--- config.mk ---
export PLATFORM = ihp-sg13g2
export DESIGN_NAME = uart
export DESIGN_NICKNAME = d
export VERILOG_FILES = /design/src/rtl/uart.sv
export SDC_FILE = /design/constraint.sdc
export NUM_CORES = 1
export LEC_CHECK = 0
export ABC_CLOCK_PERIOD_IN_PS = 1800
export BUFFER_PORTS_ARGS = -buffer_cell sg13g2_buf_2
export CELL_PAD_IN_SITES_DETAIL_PLACEMENT = 1
export CELL_PAD_IN_SITES_GLOBAL_PLACEMENT = 2
export CORE_AREA = 20 20 196 199
export DETAILED_ROUTE_END_ITERATION = 8
export DIE_AREA = 0 0 216 219
export PLACE_DENSITY_LB_ADDON = 0.08
export SYNTH_ARGS = -nofsm -noshare
export SYNTH_HDL_FRONTEND = slang
export SYNTH_SLANG_ARGS = --single-unit
--- constraint.sdc ---
create_clock -name clk -period 1.8 [get_ports clk]
set_input_delay 0.09 -clock clk [delete_from_list [all_inputs] [get_ports clk]]
set_output_delay 0.09 -clock clk [all_outputs]
set_load 0.01 [all_outputs]
--- src/rtl/uart.sv ---
`timescale 1ns/1ps
`default_nettype none
// ============================================================================
//  Module   : uart
//  Purpose  : 8N1 UART with independent transmitter and receiver, a 2-flop
//             rx synchronizer, a 2-entry receive FIFO and sticky error flags.
//  Revision : 1.0  initial release
// ============================================================================
module uart #(
  parameter int CLK_FREQ = 125_000_000,
  parameter int BAUD     = 115200
) (
  input  logic       clk,
  input  logic       resetn,
  input  logic [7:0] tx_data,
  input  logic       tx_valid,
  output logic       tx_ready,
  output logic       tx,
  input  logic       rx,
  output logic [7:0] rx_data,
  output logic       rx_ready,
  input  logic       rx_ack,
  output logic       err_frame,
  output logic       err_overrun
);

  localparam int CLKS_PER_BIT = CLK_FREQ / BAUD;
  localparam int HALF_BIT     = CLKS_PER_BIT / 2;
  localparam int CNT_W        = $clog2(CLKS_PER_BIT + 1);
  localparam logic [CNT_W-1:0] BIT_LAST  = CNT_W'(CLKS_PER_BIT - 1);
  localparam logic [CNT_W-1:0] HALF_LAST = CNT_W'(HALF_BIT - 1);

  typedef enum logic [1:0] {
    IDLE  = 2'd0,
    START = 2'd1,
    DATA  = 2'd2,
    STOP  = 2'd3
  } state_t;

  // Transmitter state
  state_t           tx_state;
  logic [CNT_W-1:0] tx_cnt;
  logic [2:0]       tx_idx;
  logic [7:0]       tx_shift;

  // Receiver state
  logic             rx_meta;
  logic             rx_sync;
  state_t           rx_state;
  logic [CNT_W-1:0] rx_cnt;
  logic [2:0]       rx_idx;
  logic [7:0]       rx_shift;

  // Receive FIFO
  logic [7:0]       fifo_mem [2];
  logic             rd_ptr;
  logic             wr_ptr;
  logic [1:0]       fifo_cnt;
  logic             ack_hold;

  logic             stop_hit;
  logic             push_req;
  logic             frame_bad;
  logic             ack_ok;
  logic             push_ok;

  // Stop bit is judged on the same edge the RX FSM leaves STOP.
  assign stop_hit  = (rx_state == STOP) && (rx_cnt == BIT_LAST);
  assign push_req  = stop_hit && rx_sync;
  assign frame_bad = stop_hit && !rx_sync;
  assign ack_ok    = rx_ack && rx_ready;
  // A pop in the same cycle frees the slot, so a full FIFO can still accept.
  assign push_ok   = push_req && ((fifo_cnt != 2'd2) || ack_ok);

  assign rx_ready  = (fifo_cnt != 2'd0) && !ack_hold;
  assign rx_data   = fifo_mem[rd_ptr];

  // TX FSM: serializes start, 8 data bits LSB first and stop, each bit held CLKS_PER_BIT clocks
  always_ff @(posedge clk) begin
    if (!resetn) begin
      tx_state <= IDLE;
      tx_cnt   <= '0;
      tx_idx   <= '0;
      tx_shift <= '0;
      tx       <= 1'b1;
      tx_ready <= 1'b1;
    end else begin
      case (tx_state)
        IDLE: begin
          if (tx_valid && tx_ready) begin
            tx_shift <= tx_data;
            tx_cnt   <= '0;
            tx       <= 1'b0;
            tx_ready <= 1'b0;
            tx_state <= START;
          end
        end
        START: begin
          if (tx_cnt == BIT_LAST) begin
            tx_cnt   <= '0;
            tx_idx   <= '0;
            tx       <= tx_shift[0];
            tx_state <= DATA;
          end else begin
            tx_cnt <= tx_cnt + 1'b1;
          end
        end
        DATA: begin
          if (tx_cnt == BIT_LAST) begin
            tx_cnt <= '0;
            if (tx_idx == 3'd7) begin
              tx       <= 1'b1;
              tx_state <= STOP;
            end else begin
              tx_idx   <= tx_idx + 1'b1;
              tx_shift <= {1'b0, tx_shift[7:1]};
              tx       <= tx_shift[1];
            end
          end else begin
            tx_cnt <= tx_cnt + 1'b1;
          end
        end
        STOP: begin
          if (tx_cnt == BIT_LAST) begin
            tx_cnt   <= '0;
            tx_ready <= 1'b1;
            tx_state <= IDLE;
          end else begin
            tx_cnt <= tx_cnt + 1'b1;
          end
        end
        default: tx_state <= IDLE;
      endcase
    end
  end

  // Two-flop synchronizer for the asynchronous rx line (idles high)
  always_ff @(posedge clk) begin
    if (!resetn) begin
      rx_meta <= 1'b1;
      rx_sync <= 1'b1;
    end else begin
      rx_meta <= rx;
      rx_sync <= rx_meta;
    end
  end

  // RX FSM: validates the start bit at half-bit, then samples each bit at mid-bit
  always_ff @(posedge clk) begin
    if (!resetn) begin
      rx_state <= IDLE;
      rx_cnt   <= '0;
      rx_idx   <= '0;
      rx_shift <= '0;
    end else begin
      case (rx_state)
        IDLE: begin
          if (!rx_sync) begin
            rx_cnt   <= '0;
            rx_state <= START;
          end
        end
        START: begin
          if (rx_cnt == HALF_LAST) begin
            rx_cnt   <= '0;
            rx_idx   <= '0;
            rx_state <= rx_sync ? IDLE : DATA;
          end else begin
            rx_cnt <= rx_cnt + 1'b1;
          end
        end
        DATA: begin
          if (rx_cnt == BIT_LAST) begin
            rx_cnt   <= '0;
            rx_shift <= {rx_sync, rx_shift[7:1]};
            if (rx_idx == 3'd7) begin
              rx_state <= STOP;
            end else begin
              rx_idx <= rx_idx + 1'b1;
            end
          end else begin
            rx_cnt <= rx_cnt + 1'b1;
          end
        end
        STOP: begin
          if (rx_cnt == BIT_LAST) begin
            rx_cnt   <= '0;
            rx_state <= IDLE;
          end else begin
            rx_cnt <= rx_cnt + 1'b1;
          end
        end
        default: rx_state <= IDLE;
      endcase
    end
  end

  // Receive FIFO, one-cycle rx_ready blanking after an accepted ack, sticky error flags
  always_ff @(posedge clk) begin
    if (!resetn) begin
      fifo_mem[0] <= '0;
      fifo_mem[1] <= '0;
      rd_ptr      <= 1'b0;
      wr_ptr      <= 1'b0;
      fifo_cnt    <= '0;
      ack_hold    <= 1'b0;
      err_frame   <= 1'b0;
      err_overrun <= 1'b0;
    end else begin
      ack_hold <= ack_ok;
      if (push_ok) begin
        fifo_mem[wr_ptr] <= rx_shift;
        wr_ptr           <= ~wr_ptr;
      end
      if (ack_ok) begin
        rd_ptr <= ~rd_ptr;
      end
      case ({push_ok, ack_ok})
        2'b10:   fifo_cnt <= fifo_cnt + 1'b1;
        2'b01:   fifo_cnt <= fifo_cnt - 1'b1;
        default: fifo_cnt <= fifo_cnt;
      endcase
      err_frame   <= (err_frame && !ack_ok) || frame_bad;
      err_overrun <= (err_overrun && !ack_ok) || (push_req && !push_ok);
    end
  end

endmodule
`default_nettype wire

==> metrics.txt, run 1 <==
Least-Margin Pin Slew roughly 440 ps; Slew headroom 82.6%; post-synthesis mux area share 4.75%; Req. time, crit path roughly 2000 ps; critical path peak fanout 8; ys flop type dfrbpq_1; Power Total roughly 4.4 mW; post-synthesis compound-gate area fraction approximately an eighth; Final Max Slew Viols 0; CTS tree built; type of origin of the critical path flop; Root Buffer buf_8; H-tree levels 4; TritonCTS Buffers 17; internal power component around 3.7 mW; Max Clock Freq 0.630 GHz; largest family of logic cells by synthesized area simple AND/OR/NAND/NOR gates; simple-gate share of the synthesized area about a quarter; final wirelength between 15 and 20 mm; max-fanout violation count 1; hpwl dp ~11 mm; row count 46; Routed Antenna Nets 0; Metal4 usage 0%; Tcrit/Tclk final about nine tenths; Post-Syn Instances approximately 480; post-CTS sizing 0; CTS clk-pin slew, worst paths around 30 ps; gr usage total under 10%; Mean Syn Cell Area approximately 16 um2; Max Buffers Root-to-Sink 2; min-delay src resetn; Worst Hold Class input port to flop; R2R Path Start rx_cnt[1]$_SDFFE_PN0P_; sw frac ~16%; VDD IR max between 9 and 10 mV; post-synthesis sequential area ratio 48.7%; post-synth top area share roughly half; register bit total from synthesis 76; largest net degree at the start of global routing 17; CP endpoint kind flop; status finished with violations; layout overhead on the synthesized area 20.2%; CP Data Arrival Time 1760 ps; Setup Skew ~6.2 ps; drt pass-1 iters 4; Nets 610; layer with the highest usage Metal2; RSZ-0062 raised after global routing false; grt Metal3 use 7.43%; synthesized area between 0.007 and 0.008 mm2; cell taking the most area after synthesis dfrbpq_1; P_sw between 0.7 and 0.8 mW; 1st-iter DRT viols 120; Pleak between 1000 and 1500 nW; Seq pwr share approximately 53%; xor/xnor share of the synthesized area approximately 1.7%; combinational power share between 3 and 4%; Setup CP Type flop to flop; drt drc 0; antenna violations before repair 0; drt wl/cell around 25 um; ant diodes 0; Final Setup Violations 0; Post-CTS Setup Repair Bufs 0; later-pin clock latency in the skew report approximately 300 ps; count of different cell masters after synthesis 32; minimum clock period between 1500 and 2000 ps; Final Hold Fails 0; number of tap instances 0; share of layout cells above drive strength 1 11.2%; clock share of power around 44%; die outline height approximately 220 um; Final TNS setup 0 ps; Starting Density between 20% and 30%; vias in the first global route 3,937; Max Cap Violations 0; IO Port Bufs 25; DR vias/cell 5.80; Ports 26; die width around 220 um; CTS Sinks 76; gr ovfl total 0; die area roughly 0.047 mm2; most area-consuming cells after synthesis dfrbpq_1 (49%), o21ai_1 (6.4%), mux2_1 (4.7%); GP Congestion about 0.48; vias between 3,000 and 4,000; first-pass GRT wire length 25.1 mm; Worst Setup SP rx_cnt[1]$_SDFFE_PN0P_; core area a little over 0.03 mm2; failing checks fanout limit; GR Util Metal2 between 10% and 20%; yosys warns 1; PD cells around 480 mW/mm2
## power groups by stage
stage               clock [mW]  combinational, mW  sequential, mW
CTS                       2.00              0.157            2.33
finish                    1.93              0.156            2.33
global placement             0              0.155            2.35
global route              2.07              0.182            2.33
detailed placement           0              0.154            2.35
floorplan                    0              0.112            2.34
## synth_stat cells, types with 12 or more instances
cell / number
nor2_1: 45
nand3_1: 12
buf_1: 29
nor3_1: 26
dfrbpq_1: 76
o21ai_1: 54
inv_1: 15
and2_1: 13
nand2b_1: 29
a21oi_1: 26
or2_1: 15
nand2_1: 31
mux2_1: 20
## per-stage QoR
step           cells  hold WS (ps)  setup WS, ps  utilization [%]  cell area, um2
2_1_floorplan    553           187           447                -            8180
3_3_place_gp     576           252           276             27.4            8380
3_5_place_dp     576           252           194             27.4            8380
4_1_cts          599          33.3           195             30.1            9190
5_1_grt          599          34.5          42.1             30.1            9190
6_report         599          34.2           212             30.1            9190
## path summary, 6_finish.rpt
kind,to,slack (ps),cells past startpoint
max,fifo_mem[1][0]$_SDFFCE_PN0P_,210,6
min,rx_state[0]$_SDFFE_PN0P_,30,3
max reg2reg,fifo_mem[1][0]$_SDFFCE_PN0P_,210,6
min reg2reg,rx_sync$_SDFF_PN1_,270,1
## metal layers
layer   routed length [um]  up-vias  part of all wire [%]
Metal1                   -     1867                     -
Metal2                8360     1606                    55
Metal5                   0        -                     0
Metal4                   3        0                 0.020
Metal3                6830        2                    45
## cell families (layout without fill, tap and decap cells)
logic type | count (synthesis) | in the layout
buf+inv | 49 | 95
compound gates | 100 | 100
mux | 20 | 20
flops | 76 | 76
xor+xnor | 9 | 9
other cells | 1 | 76
simple gates | 223 | 223
## cell type report
cell class              instances  area [um2]
clock buffers                  17         749
inverters                      15        81.6
multi-input cells             352        3520
flip-flops and latches         76        3720
tie cells                      76         552
repair buffers                 59         535
clock inverters                 4        21.8
fillers                      2219       21400
## sequential cells by signal, indices dropped and copies added (netlist names), named ones only
name         flops
rx_idx           3
rx_meta          1
err_frame        1
rx_state         2
rd_ptr           1
rx_cnt          11
tx_idx           3
fifo_cnt         2
tx_state         2
wr_ptr           1
tx_cnt          11
rx_shift         8
fifo_mem        16
ack_hold         1
tx_ready         1
err_overrun      1
rx_sync          1
tx_shift         8
tx               1
## what timing repair did
action	4_1_cts	5_1_grt
hold buffers	2	0
endpoints found under the setup margin	0	0
endpoints found under the hold margin	2	0
## critical path, stage by stage (launching register included)
cell      delay [ps]
dfrbpq_1         220
or4_1            260
or4_1            290
nor4_2           410
buf_8            190
nand2_1           60
o21ai_1           40
## cells in the final DEF, fill, tap and decap left out, types with 4 or more instances in the layout
master,Yosys,final
nor4_1,8,8
mux2_1,20,20
a21oi_2,8,8
nand4_1,9,9
buf_1,29,27
buf_2,1,27
and2_1,13,13
nand2b_1,29,29
xor2_1,4,4
xnor2_1,5,5
nand3b_1,4,4
a22oi_1,6,6
nor2b_1,9,9
or2_1,15,15
dfrbpq_1,76,76
nor3_1,26,26
nand3_1,12,12
nand2_1,31,31
and3_1,5,5
inv_1,15,19
nand2_2,8,8
tiehi,1,76
buf_16,0,16
nor2_1,45,45
o21ai_1,54,54
a21oi_1,26,26
nor4_2,4,4
(Power assumes the default switching activity.)
==> run 2, diff against run 1 <==
--- a/config.mk
+++ b/config.mk
@@ -12,7 +12,7 @@
 export CORE_AREA = 20 20 196 199
 export DETAILED_ROUTE_END_ITERATION = 8
 export DIE_AREA = 0 0 216 219
-export PLACE_DENSITY_LB_ADDON = 0.08
+export PLACE_DENSITY = 0.52
 export SYNTH_ARGS = -nofsm -noshare
 export SYNTH_HDL_FRONTEND = slang
 export SYNTH_SLANG_ARGS = --single-unit
==> run 2 against run 1 <==
  * The run still ends with fanout limit unresolved
  * Register-to-register slack improved by 40 ps
  * Power barely moved
  * Final area fell by 0.38%
  * Largest power group unchanged
==> metrics.txt, run 2 (same netlist as run 1, synthesis figures left out) <==
failing checks fanout limit; GP Congestion 0.480 (-0.39%); Least-Margin Pin Slew 394 ps (-41.4 ps); first-pass GRT wire length 24.7 mm (-1.4%); critical path peak fanout 6 (-2); Final Setup Violations 0 (unchanged); hpwl dp 11.5 mm (+0.27%); Final TNS setup 0 ps (unchanged); vias in the first global route 3,867 (-1.8%); H-tree levels 4 (unchanged); PD cells 482 mW/mm2 (+0.29%); later-pin clock latency in the skew report 310 ps (about the same); filler cell count 2,241 (+0.99%); Slew headroom 84.3% (+1.7 points); number of tap instances 0 (unchanged); vias 3,399 (-2.2%); VDD IR max 3.67 mV (-61%); CP endpoint kind flop; WHS Path Cells 3 (unchanged); worst r2r path cells 7 (+1); most frequent cells in the layout dfrbpq_1 (76), tiehi (76), o21ai_1 (54); status finished with violations; Cells after DPL 574 (-0.35%); DP Area 0.00835 mm2 (-0.41%); Metal2 Wirelength 8.19 mm (-2.0%); Worst Hold Class input port to flop; Metal4 wire len 76 um (+2400%); Max Cap Violations 0 (unchanged); Routed Antenna Nets 0 (unchanged); 1st-iter DRT viols 134 (+12%); ant diodes 0 (unchanged); Final Max Slew Viols 0 (unchanged); share of layout cells above drive strength 1 11.2% (+0.037 points); Post-CTS Setup Repair Bufs 0 (unchanged); Power Total 4.42 mW (about the same); IO Port Bufs 25 (unchanged); Nets 608 (-0.33%); type of origin of the critical path flop; design area 0.00915 mm2 (-0.38%); minimum clock period 1550 ps (-43.3 ps); Final Instance Count excl. Fillers 597 (-0.33%); final wirelength 15.2 mm (-0.18%); reg2reg end rx_state[0]$_SDFFE_PN0P_; die outline height 219 um (unchanged); CTS Sinks 76 (unchanged); Root Buffer buf_8; max FFs per register 16 (unchanged); layout overhead on the synthesized area 19.8%; core area 0.0305 mm2 (unchanged); drt drc 0 (unchanged); drt pass-1 iters 4 (unchanged); R2R Path Start rx_cnt[1]$_SDFFE_PN0P_; DR vias/cell 5.69 (-1.9%); Max Buffers Root-to-Sink 2 (unchanged); Tcrit/Tclk final 85.8% (-2.4 points); gr ovfl total 0 (unchanged); Ports 26 (unchanged); Reg area 0.00372 mm2 (unchanged); CTS clk-pin slew, worst paths 30 ps (about the same); row count 46 (unchanged); Starting Density 25.0% (unchanged); Metal3 wire len 6.89 mm (+0.95%); RSZ-0062 raised after global routing false; Pleak 1320 nW (about the same); TritonCTS Buffers 17 (unchanged); Max Clock Freq 0.647 GHz (+2.8%); Setup CP Type flop to flop; drt wl/cell 25.4 um (+0.16%); footprint of the multi-input gates 0.00352 mm2 (unchanged); biggest regs fifo_mem x16, rx_cnt x11, tx_cnt x11; CTS tree built; CP Data Arrival Time 1710 ps (-50 ps); Final Hold Fails 0 (unchanged); min-delay src resetn; largest net degree at the start of global routing 17 (unchanged); gr usage total 4.54% (-0.057 points); max-fanout violation count 1 (unchanged); Req. time, crit path 1960 ps (about the same); die area 0.0473 mm2 (unchanged); Largest Register fifo_mem; R2R setup slack 250 ps (+40 ps); antenna violations before repair 0 (unchanged); Setup Skew 17.0 ps (+10.7 ps); die width 216 um (unchanged); Hold Path Sink tx_cnt[7]$_SDFFE_PN0P_
run 2: layout make-up:
class,count,area share [%]
flip-flops and latches,76,40.7
multi-input cells,352,38.5
clock buffers,17,8.19
tie cells,76,6.03
repair buffers,57,5.47
inverters,15,0.892
clock inverters,4,0.238
run 2: through the flow:
| stage | hold WS [ps] | util (%) | worst slack, ps |
|---|---|---|---|
| 6_report | 41.8 | 30.0 | 255 |
| 5_1_grt | 56.7 | 30.0 | 122 |
| 4_1_cts | 32.4 | 30.0 | 231 |
| 3_5_place_dp | 254 | 27.3 | 245 |
| 3_3_place_gp | 254 | 27.3 | 266 |
| 2_1_floorplan | 187 | - | 447 |
run 2: power breakdown:
part           internal [mW]  switching [mW]  total, mW
registers               2.32          0.0134       2.33
clock network           1.34           0.595       1.93
logic                 0.0530           0.101      0.154
run 2: timing repair:
| action | 4_1_cts | 5_1_grt |
|---|---|---|
| gates resized for setup | 0 | 0 |
| hold buffers | 2 | 0 |
| endpoints found under the setup margin | 0 | 0 |
| hold endpoints to repair | 2 | 0 |
run 2: worst max-delay path, stage by stage (launching register included):
cell and delay [ps]:
dfrbpq_1 220, or4_1 250, or4_1 280, buf_1 150, buf_1 160, nor4_1 210
o21ai_1 100, o21ai_1 50
run 2: how the worst max path moves through the flow:
stage | start | to | cells after the start
2_1_floorplan | rx_cnt[1]$_SDFFE_PN0P_ | fifo_mem[0][5]$_SDFFCE_PN0P_ | 7
3_3_place_gp | rx_cnt[1]$_SDFFE_PN0P_ | fifo_mem[1][2]$_SDFFCE_PN0P_ | 6
3_5_place_dp | rx_cnt[1]$_SDFFE_PN0P_ | fifo_mem[1][1]$_SDFFCE_PN0P_ | 6
4_1_cts | rx_cnt[1]$_SDFFE_PN0P_ | fifo_mem[1][1]$_SDFFCE_PN0P_ | 6
5_1_grt | rx_cnt[1]$_SDFFE_PN0P_ | fifo_mem[1][1]$_SDFFCE_PN0P_ | 6
6_report | rx_cnt[1]$_SDFFE_PN0P_ | rx_state[0]$_SDFFE_PN0P_ | 7
run 2: metal layers:
layer / vias to the layer above / part of all wire, % / global-route usage (%)
Metal1: 1871 / - / -
Metal2: 1516 / 54 / 10.9
Metal3: 12 / 45 / 7.59
Metal4: 0 / 0.50 / 0
Metal5: - / 0 / 0
==> run 3, diff against run 2 <==
--- a/config.mk
+++ b/config.mk
@@ -10,9 +10,10 @@
 export CELL_PAD_IN_SITES_DETAIL_PLACEMENT = 1
 export CELL_PAD_IN_SITES_GLOBAL_PLACEMENT = 2
 export CORE_AREA = 20 20 196 199
+export CTS_BUF_LIST = sg13g2_buf_8 sg13g2_buf_16
 export DETAILED_ROUTE_END_ITERATION = 8
 export DIE_AREA = 0 0 216 219
-export PLACE_DENSITY = 0.52
+export PLACE_DENSITY = 0.57
 export SYNTH_ARGS = -nofsm -noshare
 export SYNTH_HDL_FRONTEND = slang
 export SYNTH_SLANG_ARGS = --single-unit
==> run 3 against run 2 <==
  * Wire length is 1.2% lower
  * Clock skew is 13 ps lower
  * Non-clock buffer count rose by 2
  * The run still ends with fanout limit unresolved
  * Register-to-register slack got worse by 90 ps
  * Combinational power about the same
  * Clock power barely moved
  * Flip-flop and latch count unchanged
  * Clock-buffer cell count is the same
  * Final cell count up 0.34%
  * Largest cell class unchanged
  * Via count rose by 2.9%
  * Global-route usage fell by 0.069 points
  * Final area increased by 0.26%
==> metrics.txt, run 3 (same netlist as run 1, synthesis figures left out) <==
status finished with violations; failing checks fanout limit; biggest regs fifo_mem x16, rx_cnt x11, tx_cnt x11; Final Setup Violations 0 (unchanged); Max Cap Violations 0 (unchanged); 1st-iter DRT viols 155 (+16%); Metal4 wire len 79 um (+3.9%); CTS Sinks 76 (unchanged); GP Congestion 0.495 (+3.1%); critical path peak fanout 8 (+2); Largest Register fifo_mem; Max Clock Freq 0.612 GHz (-5.4%); cells along the critical path or4_1, or4_1, nor4_2, buf_8, nand2_1, o21ai_1; max-fanout violation count 1 (unchanged); CTS clk-pin slew, worst paths 30 ps (about the same); number of tap instances 0 (unchanged); Setup CP Type flop to flop; RSZ-0062 raised after global routing false; Critical path buffers and inverters 1 (-1); Setup WS post-layout 167 ps (-87.8 ps); Pleak 1330 nW (+0.28%); Metal2 Wirelength 8.30 mm (+1.3%); share of layout cells above drive strength 1 10.7% (-0.54 points); minimum clock period 1630 ps (+87.8 ps); hpwl dp 11.4 mm (-1.3%); Final Max Slew Viols 0 (unchanged); Worst Hold Class input port to flop; Tcrit/Tclk final 90.7% (+4.9 points); WHS Path Cells 3 (unchanged); first-pass GRT wire length 24.3 mm (-1.9%); gr ovfl total 0 (unchanged); PD cells 480 mW/mm2 (-0.49%); CP endpoint kind flop; CTS tree built; die width 216 um (unchanged); Routed Antenna Nets 0 (unchanged); vias 3,499 (+2.9%); Final TNS setup 0 ps (unchanged); max FFs per register 16 (unchanged); row count 46 (unchanged); Post-CTS Setup Repair Bufs 0 (unchanged); die area 0.0473 mm2 (unchanged); layout overhead on the synthesized area 20.1%; Power Total 4.40 mW (-0.23%); vias in the first global route 3,836 (-0.80%); DR vias/cell 5.84 (+2.6%); Ports 26 (unchanged); CP peak stage delay 450 ps (+170 ps); filler cell count 2,209 (-1.4%); DP Worst Slack 174 ps (-71.5 ps); drt wl/cell 25.0 um (-1.5%); Setup Skew 3.67 ps (-13.3 ps); Nets 610 (+0.33%); slowest cell on the critical path nor4_2; VDD IR max 3.48 mV (-5.1%); Req. time, crit path 1970 ps (about the same); type of origin of the critical path flop; final wirelength 15.0 mm (-1.2%); largest net degree at the start of global routing 17 (unchanged); Max Buffers Root-to-Sink 2 (unchanged); IO Port Bufs 25 (unchanged); Most common cell on crit path or4_1; CP delay by family, top simple AND/OR/NAND/NOR gates; Root Buffer buf_8; die outline height 219 um (unchanged); Starting Density 25.0% (unchanged); Slew headroom 80.9% (-3.4 points); TritonCTS Buffers 17 (unchanged); Final Hold Fails 0 (unchanged); Metal3 wire len 6.60 mm (-4.3%); most frequent cells in the layout dfrbpq_1 (76), tiehi (76), o21ai_1 (54); DR top layer Metal4; WP depth 6 (-1); drt pass-1 iters 4 (unchanged); core area 0.0305 mm2 (unchanged); ant diodes 0 (unchanged); worst r2r path cells 6 (-1); Least-Margin Pin Slew 479 ps (+84.8 ps); later-pin clock latency in the skew report 300 ps (about the same); drt drc 0 (unchanged); CP Data Arrival Time 1800 ps (+90 ps); gr usage total 4.47% (-0.069 points); H-tree levels 4 (unchanged); antenna violations before repair 0 (unchanged)
## run 3: cell types whose count changed in the layout (fill, tap and decap cells not counted)
cell   change
buf_2      -4
buf_8      +1
buf_1      +5
## run 3: worst paths after layout
kind                                                endpoint              startpoint  slack [ps]
worst min register to register            rx_sync$_SDFF_PN1_      rx_meta$_SDFF_PN1_         270
worst max-delay path            fifo_mem[1][1]$_SDFFCE_PN0P_  rx_cnt[1]$_SDFFE_PN0P_         170
worst min-delay path                  tx_cnt[6]$_SDFFE_PN0P_                  resetn          50
worst max register to register  fifo_mem[1][1]$_SDFFCE_PN0P_  rx_cnt[1]$_SDFFE_PN0P_         170
## run 3: layer usage
metal	global-route usage [%]	vias to the layer above
Metal1	-	1873
Metal2	11.1	1607
Metal3	7.23	19
Metal4	0	0
Metal5	0	-
## run 3: tightest hold or removal path, stage by stage
cell     delay, ps
buf_2          110
o21ai_1         80
nor2_1          40
## run 3: cell type report
class,count,area (um2),area share (%)
Sequential cell,76,3720,40.6
Multi-Input combinational cell,352,3520,38.4
Clock buffer,17,749,8.17
Tie cell,76,552,6.01
Timing Repair Buffer,59,524,5.71
Inverter,15,81.6,0.890
Clock inverter,4,21.8,0.237
## run 3: stage by stage
| step | util (%) | cells | hold slack (ps) | cell area [um2] |
|---|---|---|---|---|
| 6_report | 30.0 | 599 | 51.6 | 9180 |
| 5_1_grt | 30.0 | 599 | 58.8 | 9180 |
| 4_1_cts | 30.0 | 599 | 43.6 | 9180 |
| 3_5_place_dp | 27.4 | 576 | 253 | 8370 |
| 3_3_place_gp | 27.4 | 576 | 250 | 8370 |
| 2_1_floorplan | - | 553 | 187 | 8180 |
## run 3: where the power goes
part           internal, mW  switching (mW)
logic                0.0525           0.102
clock network          1.34           0.585
registers              2.32          0.0121
## run 3: repair_timing
action / in CTS / in global routing
hold endpoints to repair: 2 / 0
gates resized for setup: 0 / 0
hold buffers: 2 / 0
